### config.mk
export PLATFORM = ihp-sg13g2
export DESIGN_NAME = v6_clkgen_flat
export DESIGN_NICKNAME = d
export VERILOG_FILES = /design/src/rtl/clkgen_pkg.sv /design/src/rtl/v6_clkgen_if.sv /design/src/rtl/rst_sync.sv /design/src/rtl/v6_clkgen.sv /design/src/flat_wrapper.sv
export SDC_FILE = /design/constraint.sdc
export NUM_CORES = 1
export LEC_CHECK = 0
export BUFFER_PORTS_ARGS = -buffer_cell sg13g2_buf_2
export CAP_MARGIN = 20
export CORE_AREA = 20 20 83 86
export DETAILED_ROUTE_END_ITERATION = 10
export DIE_AREA = 0 0 103 106
export GPL_ROUTABILITY_DRIVEN = 0
export HOLD_SLACK_MARGIN = 0.08
export PLACE_DENSITY_LB_ADDON = 0.08
export REMOVE_ABC_BUFFERS = 1
export SETUP_SLACK_MARGIN = 0.3
export SYNTH_ARGS = -nofsm -noshare
export SYNTH_HDL_FRONTEND = slang
export SYNTH_SLANG_ARGS = --single-unit
### constraint.sdc
create_clock -name sysclk_p -period 2.05 [get_ports sysclk_p]
set_input_delay 0.1025 -clock sysclk_p [delete_from_list [all_inputs] [get_ports sysclk_p]]
set_output_delay 0.1025 -clock sysclk_p [all_outputs]
set_load 0.005 [all_outputs]
### src/rtl/clkgen_pkg.sv
// clkgen_pkg: shared constants and helpers for the clock-generation block and its benches.
package clkgen_pkg;
  localparam int LOCK_CYCLES_DEF = 64;
  localparam int CLK_PERIOD_NS = 5;
  function automatic int clog2(input int v);
    int r;
    r = 0;
    while ((1 << r) < v) r++;
    return r;
  endfunction
endpackage

### src/rtl/v6_clkgen_if.sv
// v6_clkgen_if: generated clocks and lock indication leaving the clock tree.
interface v6_clkgen_if;
  logic clk_2x_0;
  logic clk_1x_90;
  logic clk_eth;
  logic pll_lock;
  modport master (output clk_2x_0, output clk_1x_90, output clk_eth, output pll_lock);
  modport slave  (input clk_2x_0, input clk_1x_90, input clk_eth, input pll_lock);
endinterface

### src/rtl/rst_sync.sv
// rst_sync: two-flop reset synchronizer, asynchronous assert and synchronous deassert.
module rst_sync (
  input  logic clk_i,
  input  logic rst_ni,
  output logic rst_no
);
  logic [1:0] sync_q;
  always_ff @(posedge clk_i or negedge rst_ni) begin
    if (!rst_ni) sync_q <= 2'b00;
    else sync_q <= {sync_q[0], 1'b1};
  end
  assign rst_no = sync_q[1];
endmodule

### src/rtl/v6_clkgen.sv
// v6_clkgen: portable model of the MMCM clock tree with full-rate, 90deg half-rate and Ethernet
// clocks plus a sticky lock indication released a fixed number of edges after reset.
module v6_clkgen
  import clkgen_pkg::*;
#(
  parameter int CLKIN_PERIOD_NS = 5,
  parameter int LOCK_CYCLES = LOCK_CYCLES_DEF
) (
  input  logic sysclk_p,
  input  logic sysclk_n,
  input  logic rst_n,
  v6_clkgen_if.master out_if
);
  localparam int CW = clog2(LOCK_CYCLES + 1);
  localparam logic [CW-1:0] LOCK_V = CW'(LOCK_CYCLES);
  logic rst_sync_n;
  logic div_q;
  logic [CW-1:0] cnt_q, cnt_d;
  logic lock_q, lock_d;
  logic unused_sysclk_n;
  assign unused_sysclk_n = sysclk_n;
  rst_sync u_rst_sync (
    .clk_i  (sysclk_p),
    .rst_ni (rst_n),
    .rst_no (rst_sync_n)
  );
  // Lock compares against the next count so it rises on the same edge the count saturates.
  always_comb begin
    cnt_d = (cnt_q == LOCK_V) ? cnt_q : cnt_q + 1'b1;
    lock_d = lock_q | (cnt_d == LOCK_V);
  end
  always_ff @(posedge sysclk_p or negedge rst_sync_n) begin
    if (!rst_sync_n) begin
      cnt_q  <= '0;
      lock_q <= 1'b0;
    end else begin
      cnt_q  <= cnt_d;
      lock_q <= lock_d;
    end
  end
  // Falling-edge toggle places the half-rate rising edges a quarter period late: 90 degrees.
  always_ff @(negedge sysclk_p or negedge rst_sync_n) begin
    if (!rst_sync_n) div_q <= 1'b0;
    else div_q <= ~div_q;
  end
  assign out_if.clk_2x_0  = sysclk_p;
  assign out_if.clk_1x_90 = div_q;
  assign out_if.clk_eth   = div_q;
  assign out_if.pll_lock  = lock_q;
endmodule

### src/flat_wrapper.sv
// flat-port wrapper written by rule: the top's interface ports become plain ports
module v6_clkgen_flat import clkgen_pkg::*;
#(
  parameter int CLKIN_PERIOD_NS = 5,
  parameter int LOCK_CYCLES = LOCK_CYCLES_DEF
)
  (sysclk_p, sysclk_n, rst_n, out_if_clk_2x_0, out_if_clk_1x_90, out_if_clk_eth, out_if_pll_lock);
  v6_clkgen_if out_if_i ();
  input  logic sysclk_p;
  input  logic sysclk_n;
  input  logic rst_n;
  output wire logic [$bits(out_if_i.clk_2x_0)-1:0] out_if_clk_2x_0;
  output wire logic [$bits(out_if_i.clk_1x_90)-1:0] out_if_clk_1x_90;
  output wire logic [$bits(out_if_i.clk_eth)-1:0] out_if_clk_eth;
  output wire logic [$bits(out_if_i.pll_lock)-1:0] out_if_pll_lock;
  assign out_if_clk_2x_0 = out_if_i.clk_2x_0;
  assign out_if_clk_1x_90 = out_if_i.clk_1x_90;
  assign out_if_clk_eth = out_if_i.clk_eth;
  assign out_if_pll_lock = out_if_i.pll_lock;
  v6_clkgen #(.CLKIN_PERIOD_NS(CLKIN_PERIOD_NS), .LOCK_CYCLES(LOCK_CYCLES)) u_core (.sysclk_p(sysclk_p), .sysclk_n(sysclk_n), .rst_n(rst_n), .out_if(out_if_i));
endmodule
==> impl_metrics.env, run 1 <==
export IMPL_core_um2=3770
export IMPL_final_cell_mix="dfrbpq_1 (11), buf_2 (8), inv_1 (3), xnor2_1 (3), nand2_1 (3)"
export IMPL_initial_core_util_pct=20.5
export IMPL_crit_path_cell_trace="buf_2"
export IMPL_routed_via_density=5.67
export IMPL_vias=244
export IMPL_drcViolationCount=0
export IMPL_rrSetupSlack_ps=730
export IMPL_synth_simple_area_share_pct=13.8
export IMPL_clk_pin_slew_ps=70
export IMPL_firstDrtPassIters=2
export IMPL_die_area_um2=10900
export IMPL_worstSetupEndpointType="primary output"
export IMPL_finalSetupTns_ps=0
export IMPL_floorplan_die_width_um=103
export IMPL_utilization_pct=22.5
export IMPL_crit_slowest_cell="dfrbpq_1"
export IMPL_worst_slew_pin_slew_ps=238
export IMPL_die_h_um=106
export IMPL_fillerInstances=264
export IMPL_layout_commonest_cell="dfrbpq_1"
export IMPL_ant_nets=0
export IMPL_outcome="completed"
export IMPL_path_buf_inv=1
export IMPL_yosysWarnings=1
export IMPL_worstPathRequired_ps=1950
export IMPL_worstReg2RegEnd="u_core.out_if.clk_1x_90"
export IMPL_worstPathArrival_ps=1510
export IMPL_synth_top_cell_by_area="dfrbpq_1"
export IMPL_syn_avg_cell_area_um2=22.1
export IMPL_grt_max_degree=9
export IMPL_fin_skew_ps=35.6
export IMPL_placed_area_um2=813
export IMPL_wl_metal4_um=0
export IMPL_cts_tree="done"
export IMPL_synthCells=35
export IMPL_rr_worst_depth=0
export IMPL_post_cts_setup_buffer_count=0
export IMPL_yosysTopAreaCellShare_pct=69.6
export IMPL_p_leak_nw=186
export IMPL_n_tap_cell=0
export IMPL_hp_class="input port to async pin"
export IMPL_final_area_um2=847
export IMPL_drt_metal2_wl_um=464
export IMPL_grt_pass1_vias=269
export IMPL_cts_root_buffer="buf_2"
export IMPL_critPathKind="register to primary output"
export IMPL_placed_cells=39
export IMPL_setup_ws_ps=433
export IMPL_gr_total_overflow=0
export IMPL_slew_violations=0
export IMPL_finalSetupViolations=0
export IMPL_ir_drop_mv=1.62
export IMPL_cpPeakStageDelay_ps=200
export IMPL_synth_xor_area_share_pct=9.37
export IMPL_antenna_found_initial=0
export IMPL_cts_buffer_depth=2
export IMPL_startpoint_type="register"
export IMPL_ys_top_cells_by_area="dfrbpq_1 (70%), xnor2_1 (5.6%), xor2_1 (3.7%)"
export IMPL_dr_wl_metal3_um=558
export IMPL_drive_gt1_share_pct=18.6
export IMPL_port_buffers=5
export IMPL_rsz0062_at_grt="no"
export IMPL_pin_count=7
export IMPL_drv_fanout=0
export IMPL_place_ws_ps=640
export IMPL_drt_iter0_drc=17
export IMPL_crit_family="flip-flops"
export IMPL_n_antenna_cell=0
export IMPL_r2r_start="u_core.u_rst_sync.sync_q[1]"
export IMPL_synth_compound_area_share_pct=2.34
export IMPL_muxShareOfSynthArea_pct=0
export IMPL_htreeDepth=1
export IMPL_clock_latency_ps=200
export IMPL_startpoint="u_core.out_if.clk_1x_90"
export IMPL_drv_cap=0
export IMPL_synth_distinct_cells=16
export IMPL_grt_pass1_wl_um=1630
export IMPL_slew_headroom_pct=90.5
export IMPL_num_rows=16
export IMPL_drt_wl_total_um=1020
export IMPL_crit_fanout=3
export IMPL_ys_ff_latch=11
export IMPL_synth_comb_area_leader="simple AND/OR/NAND/NOR gates"
export IMPL_cts_resized=0
export IMPL_fin_nets=47
export IMPL_wl_per_cell_um=23.8
export IMPL_ys_seq_area_share_pct=69.6
export IMPL_grt_use_total_pct=1.50
export IMPL_hold_violations=0
export IMPL_holdBufCountCts=0
export IMPL_netlist_area_um2=775
export IMPL_p_per_area_nw_per_um2=459
export IMPL_synthToLayoutAreaGrowth_pct=9.37
export IMPL_final_cells=43
export IMPL_cts_buffers=3
sequential cells by signal, indices dropped and copies added (netlist names):
| register | cells |
|---|---|
| u_core.out_if.clk_1x_90 | 1 |
| u_core.cnt_q | 7 |
| u_core.u_rst_sync.sync_q | 2 |
| u_core.out_if.pll_lock | 1 |
logic make-up (layout without fill, tap and decap cells):
group	count (synthesis)	count (layout)
DFF	11	11
xor gates and xnor gates	5	5
buffers and inverters	5	13
AOI/OAI and AO/OA	2	2
other	1	1
and+or+nand+nor	11	11
cell type report:
cell class / instances / area, µm² / area share [%]
Multi-Input combinational cell: 18 / 198 / 23.3
Tie cell: 1 / 7.26 / 0.857
Clock buffer: 5 / 43.5 / 5.14
Clock inverter: 1 / 5.44 / 0.642
Inverter: 2 / 10.9 / 1.28
Timing Repair Buffer: 5 / 43.5 / 5.14
Sequential cell: 11 / 539 / 63.6
how the worst max path moves through the flow:
stage | endpoint | slack (ps) | cells after the start
6_report | out_if_clk_1x_90 | 430 | 1
5_1_grt | out_if_clk_1x_90 | 390 | 1
4_1_cts | out_if_clk_1x_90 | 410 | 1
3_5_place_dp | out_if_clk_1x_90 | 640 | 1
3_3_place_gp | out_if_clk_1x_90 | 660 | 1
2_1_floorplan | u_core.out_if.clk_1x_90 | 570 | 0
report_power, final:
group | switching (mW) | internal (mW) | total, mW
combinational | 0.00253 | 0.000776 | 0.00331
clock | 0.0563 | 0.0456 | 0.102
sequential | 0.000458 | 0.283 | 0.284
total | 0.0593 | 0.330 | 0.389
layer usage:
metal / global-route usage (%) / share of wire (%) / up-vias
Metal5: 0 / 0 / -
Metal4: 0 / 0 / 0
Metal3: 2.86 / 55 / 0
Metal2: 3.17 / 45 / 110
Metal1: - / - / 134
metrics by stage:
stage | hold slack [ps] | power [mW]
2_1_floorplan | 103 | 0.294
3_3_place_gp | 156 | 0.309
3_5_place_dp | 156 | 0.309
4_1_cts | 91.3 | 0.394
5_1_grt | 81.2 | 0.404
6_report | 100 | 0.389
Yosys cell counts:
master	number
dfrbpq_1	11
inv_1	3
nand2_1	3
xnor2_1	3
buf_1	2
nand3b_1	2
xor2_1	2
a21oi_1	1
nand3_1	1
nand4_1	1
nor2_1	1
nor2b_1	1
nor4_1	1
o21ai_1	1
or3_1	1
tiehi	1
Note: power is estimated with default switching activity, not from simulation.
==> inputs of run 2 (changes only) <==
==> constraint.sdc (replaced) <==
create_clock -name sysclk_p -period 1.5 [get_ports sysclk_p]
set_input_delay 0.075 -clock sysclk_p [delete_from_list [all_inputs] [get_ports sysclk_p]]
set_output_delay 0.075 -clock sysclk_p [all_outputs]
set_load 0.005 [all_outputs]
==> impl_metrics.env, run 2 (synthesis results as in run 1) <==
export IMPL_outcome="completed"
export IMPL_wl_per_cell_um=23.2
export IMPL_highest_layer="Metal3"
export IMPL_floorplan_die_width_um=103
export IMPL_ir_drop_mv=2.54
export IMPL_critPathKind="register to primary output"
export IMPL_grt_use_total_pct=1.45
export IMPL_layout_commonest_cell="dfrbpq_1"
export IMPL_htreeDepth=1
export IMPL_dr_wl_metal3_um=517
export IMPL_crit_family="flip-flops"
export IMPL_post_cts_setup_buffer_count=0
export IMPL_top_regs="u_core.cnt_q x7, u_core.u_rst_sync.sync_q x2"
export IMPL_final_cells=44
export IMPL_worst_slew_pin_slew_ps=240
export IMPL_synthToLayoutAreaGrowth_pct=11.7
export IMPL_p_clk_share_pct=26.0
export IMPL_pwr_share_seq_pct=72.8
export IMPL_fin_nets=48
export IMPL_finalSetupTns_ps=0
export IMPL_placed_cells=39
export IMPL_grt_pass1_wl_um=1580
export IMPL_switching_share_pct=15.1
export IMPL_power_switching_mw=0.0803
export IMPL_drive_gt1_share_pct=20.5
export IMPL_fillerInstances=266
export IMPL_antenna_found_initial=0
export IMPL_drcViolationCount=0
export IMPL_grt_pass1_vias=277
export IMPL_slew_violations=0
export IMPL_cts_buffer_depth=2
export IMPL_rsz0062_at_grt="yes"
export IMPL_vias=241
export IMPL_pin_count=7
export IMPL_clk_pin_slew_ps=70
export IMPL_core_um2=3770
export IMPL_p_leak_nw=184
export IMPL_firstDrtPassIters=2
export IMPL_die_area_um2=10900
export IMPL_hp_class="register to register"
export IMPL_startpoint_type="register"
export IMPL_worstPathRequired_ps=1420
export IMPL_seqCellArea_um2=541
export IMPL_hpwl_um=755
export IMPL_path_buf_inv=1
export IMPL_ant_nets=0
export IMPL_slew_headroom_pct=90.4
export IMPL_fin_skew_ps=36.0
export IMPL_n_antenna_cell=0
export IMPL_initial_core_util_pct=20.5
export IMPL_hold_violations=0
export IMPL_internal_power_mw=0.452
export IMPL_worstSetupEndpointType="primary output"
export IMPL_num_rows=16
export IMPL_drt_metal2_wl_um=503
export IMPL_cts_root_buffer="buf_2"
export IMPL_multi_input_area_um2=198
export IMPL_cts_tree="done"
export IMPL_finalSetupViolations=0
export IMPL_regMostFlops="u_core.cnt_q"
export IMPL_combPwrFrac_pct=1.1
export IMPL_wl_metal4_um=0
export IMPL_largest_reg_flops=7
export IMPL_drt_iter0_drc=1
export IMPL_cpPeakStageDelay_ps=190
export IMPL_clock_latency_ps=200
export IMPL_port_buffers=5
export IMPL_grt_max_degree=9
export IMPL_routed_via_density=5.48
export IMPL_p_per_area_nw_per_um2=615
export IMPL_worstPathArrival_ps=1220
export IMPL_crit_fanout=3
export IMPL_gr_total_overflow=0
export IMPL_drt_wl_total_um=1020
export IMPL_n_tap_cell=0
export IMPL_drv_cap=0
export IMPL_final_cell_mix="dfrbpq_1 (10), buf_2 (8), inv_1 (3), xnor2_1 (3), nand2_1 (3)"
export IMPL_cts_buffers=3
export IMPL_die_h_um=106
export IMPL_crit_slowest_cell="dfrbpq_2"
export IMPL_drv_fanout=0
export IMPL_crit_path_cell_trace="buf_2"
run 2: worst paths after layout:
| path | startpoint | to | slack (ps) | cells past startpoint |
|---|---|---|---|---|
| setup / recovery | u_core.out_if.clk_1x_90 | out_if_clk_1x_90 | 200 | 1 |
| hold / removal | u_core.u_rst_sync.sync_q[0] | u_core.u_rst_sync.sync_q[1] | 210 | 0 |
| setup reg to reg | u_core.u_rst_sync.sync_q[1] | u_core.out_if.clk_1x_90 | 450 | 0 |
| hold reg to reg | u_core.u_rst_sync.sync_q[0] | u_core.u_rst_sync.sync_q[1] | 210 | 0 |
| max in group asynchronous | u_core.u_rst_sync.sync_q[1] | u_core.out_if.clk_1x_90 | 450 | 0 |
| min in group asynchronous | rst_n | u_core.u_rst_sync.sync_q[1] | 440 | 2 |
run 2: what timing repair did:
item | CTS | global route
hold endpoints to repair | 2 | 0
resized for setup | 1 | 0
endpoints found under the setup margin | 2 | 2
hold buffers | 1 | 0
gates cloned | 0 | 0
run 2: routing by layer:
layer   global-route usage, %  vias to the layer above
Metal1                      -                      136
Metal2                   3.13                      105
Metal3                   2.73                        0
Metal4                      0                        0
Metal5                      0                        -
run 2: area by class of cell:
class / instances / area share, %
inverter: 2 / 1.26
multi-input combinational: 18 / 22.9
clock inverter: 1 / 0.629
timing repair buffer: 6 / 6.92
tie: 1 / 0.839
sequential: 11 / 62.5
clock buffer: 5 / 5.03
run 2: power by group through the flow:
stage / Sequential [mW] / Combinational (mW) / Clock [mW]
4_1_cts: 0.387 / 0.00617 / 0.147
2_1_floorplan: 0.397 / 0.0000714 / 0.00497
5_1_grt: 0.387 / 0.00649 / 0.161
3_5_place_dp: 0.395 / 0.00454 / 0.0227
6_report: 0.388 / 0.00601 / 0.139
3_3_place_gp: 0.395 / 0.00442 / 0.0227
run 2: per-stage QoR:
stage               worst slack [ps]  util [%]  cell area (µm²)  total power, mW  hold slack (ps)
detailed placement               402      21.5              813            0.422              128
floorplan                        299         -              760            0.402             75.0
global placement                 415      21.5              813            0.422              128
finish                           203      22.9              865            0.533              207
global route                     159      22.9              865            0.554              214
CTS                              186      22.9              865            0.540              211
==> inputs of run 3 (changes only) <==
==> constraint.sdc (replaced) <==
create_clock -name sysclk_p -period 1.5 [get_ports sysclk_p]
set_input_delay 0.225 -clock sysclk_p [delete_from_list [all_inputs] [get_ports sysclk_p]]
set_output_delay 0.225 -clock sysclk_p [all_outputs]
set_load 0.005 [all_outputs]
==> impl_metrics.env, run 3 (synthesis results as in run 1) <==
export IMPL_wl_metal4_um=0
export IMPL_worst_slew_pin_slew_ps=240
export IMPL_vias=247
export IMPL_crit_slowest_cell="dfrbpq_2"
export IMPL_crit_family="flip-flops"
export IMPL_ir_drop_mv=7.20
export IMPL_drt_metal2_wl_um=556
export IMPL_drive_gt1_share_pct=23.4
export IMPL_cpPeakStageDelay_ps=190
export IMPL_layout_commonest_cell="dfrbpq_1"
export IMPL_synthToLayoutAreaGrowth_pct=28.1
export IMPL_startpoint="u_core.out_if.clk_1x_90"
export IMPL_final_cell_mix="dfrbpq_1 (9), buf_2 (5), buf_1 (4)"
export IMPL_initial_core_util_pct=20.5
export IMPL_rsz0062_at_grt="yes"
export IMPL_crit_path_cell_trace="buf_2"
export IMPL_antenna_found_initial=0
export IMPL_multi_input_area_um2=198
export IMPL_drv_fanout=0
export IMPL_placed_cells=39
export IMPL_cts_buffer_depth=2
export IMPL_pin_count=7
export IMPL_finalSetupTns_ps=0
export IMPL_fin_nets=51
export IMPL_n_antenna_cell=0
export IMPL_outcome="completed"
export IMPL_clock_latency_ps=310
export IMPL_path_depth=1
export IMPL_grt_use_total_pct=1.49
export IMPL_hold_violations=0
export IMPL_drt_iter0_drc=5
export IMPL_grt_pass1_vias=289
export IMPL_drcViolationCount=0
export IMPL_p_leak_nw=180
export IMPL_fillerInstances=257
export IMPL_finalSetupViolations=0
export IMPL_highest_layer="Metal3"
export IMPL_clk_pin_slew_ps=20
export IMPL_cts_tree="done"
export IMPL_core_um2=3770
export IMPL_worstPathArrival_ps=1180
export IMPL_floorplan_die_width_um=103
export IMPL_fin_skew_ps=155
export IMPL_gr_total_overflow=0
export IMPL_regMostFlops="u_core.cnt_q"
export IMPL_drv_cap=0
export IMPL_worstPathRequired_ps=1270
export IMPL_r2r_start="u_core.u_rst_sync.sync_q[1]"
export IMPL_hp_class="register to register"
export IMPL_p_per_area_nw_per_um2=841
export IMPL_cts_root_buffer="buf_2"
export IMPL_critPathKind="register to primary output"
export IMPL_die_area_um2=10900
export IMPL_top_regs="u_core.cnt_q x7, u_core.u_rst_sync.sync_q x2"
export IMPL_path_buf_inv=1
export IMPL_grt_max_degree=9
export IMPL_dr_wl_metal3_um=518
export IMPL_largest_reg_flops=7
export IMPL_drt_wl_total_um=1070
export IMPL_htreeDepth=1
export IMPL_wl_per_cell_um=22.9
export IMPL_num_rows=16
export IMPL_cts_buffers=3
export IMPL_slew_headroom_pct=90.4
export IMPL_firstDrtPassIters=2
export IMPL_slew_violations=0
export IMPL_endpoint="out_if_clk_1x_90"
export IMPL_grt_pass1_wl_um=1680
export IMPL_startpoint_type="register"
export IMPL_rrSetupSlack_ps=290
export IMPL_ant_nets=0
export IMPL_worstSetupEndpointType="primary output"
export IMPL_final_cells=47
export IMPL_hpwl_um=755
export IMPL_routed_via_density=5.26
export IMPL_die_h_um=106
export IMPL_worstReg2RegEnd="u_core.out_if.clk_1x_90"
export IMPL_n_tap_cell=0
export IMPL_seqCellArea_um2=543
export IMPL_crit_fanout=3
export IMPL_rr_worst_depth=0
export IMPL_port_buffers=5
run 3: metrics by stage:
| step | setup WS [ps] | hold WS [ps] | instance area [µm²] | utilization (%) | power (mW) |
|---|---|---|---|---|---|
| after detailed placement | 252 | 192 | 813 | 21.5 | 0.422 |
| after floorplan | 299 | 184 | 760 | - | 0.402 |
| after CTS | 90.2 | 198 | 983 | 26.1 | 0.841 |
| after global placement | 265 | 190 | 813 | 21.5 | 0.422 |
| after global routing | 78.3 | 213 | 992 | 26.3 | 0.861 |
| final | 99.0 | 203 | 992 | 26.3 | 0.834 |
run 3: worst min path at each step:
stage / start / end / slack [ps] / depth (start not counted)
2_1_floorplan: u_core.u_rst_sync.sync_q[0] / u_core.u_rst_sync.sync_q[1] / 180 / 0
3_3_place_gp: u_core.u_rst_sync.sync_q[0] / u_core.u_rst_sync.sync_q[1] / 190 / 0
3_5_place_dp: u_core.u_rst_sync.sync_q[0] / u_core.u_rst_sync.sync_q[1] / 190 / 0
4_1_cts: u_core.u_rst_sync.sync_q[0] / u_core.u_rst_sync.sync_q[1] / 200 / 0
5_1_grt: u_core.u_rst_sync.sync_q[0] / u_core.u_rst_sync.sync_q[1] / 210 / 0
6_report: u_core.u_rst_sync.sync_q[0] / u_core.u_rst_sync.sync_q[1] / 200 / 0
run 3: what timing repair did:
| action | CTS | global route |
|---|---|---|
| endpoints found under the hold margin | 2 | 0 |
| hold buffers | 1 | 0 |
| gates resized for setup | 10 | 1 |
| setup endpoints to repair | 3 | 4 |
| setup buffers | 2 | 1 |
run 3: area by class of cell:
type,count,share of cell area [%]
inverter,2,1.10
multi-input combinational,18,19.9
timing repair buffer,7,6.76
sequential,11,54.7
clock buffer,7,16.3
clock inverter,1,0.548
tie,1,0.731
run 3: routing by layer:
layer,global-route usage [%],vias to the layer above
Metal5,0,-
Metal1,-,142
Metal2,3.31,105
Metal3,2.73,0
Metal4,0,0
run 3: report_power, final:
group	internal, mW	switching [mW]
Combinational	0.00283	0.00387
Clock	0.321	0.117
Sequential	0.390	0.000693
Total	0.713	0.121
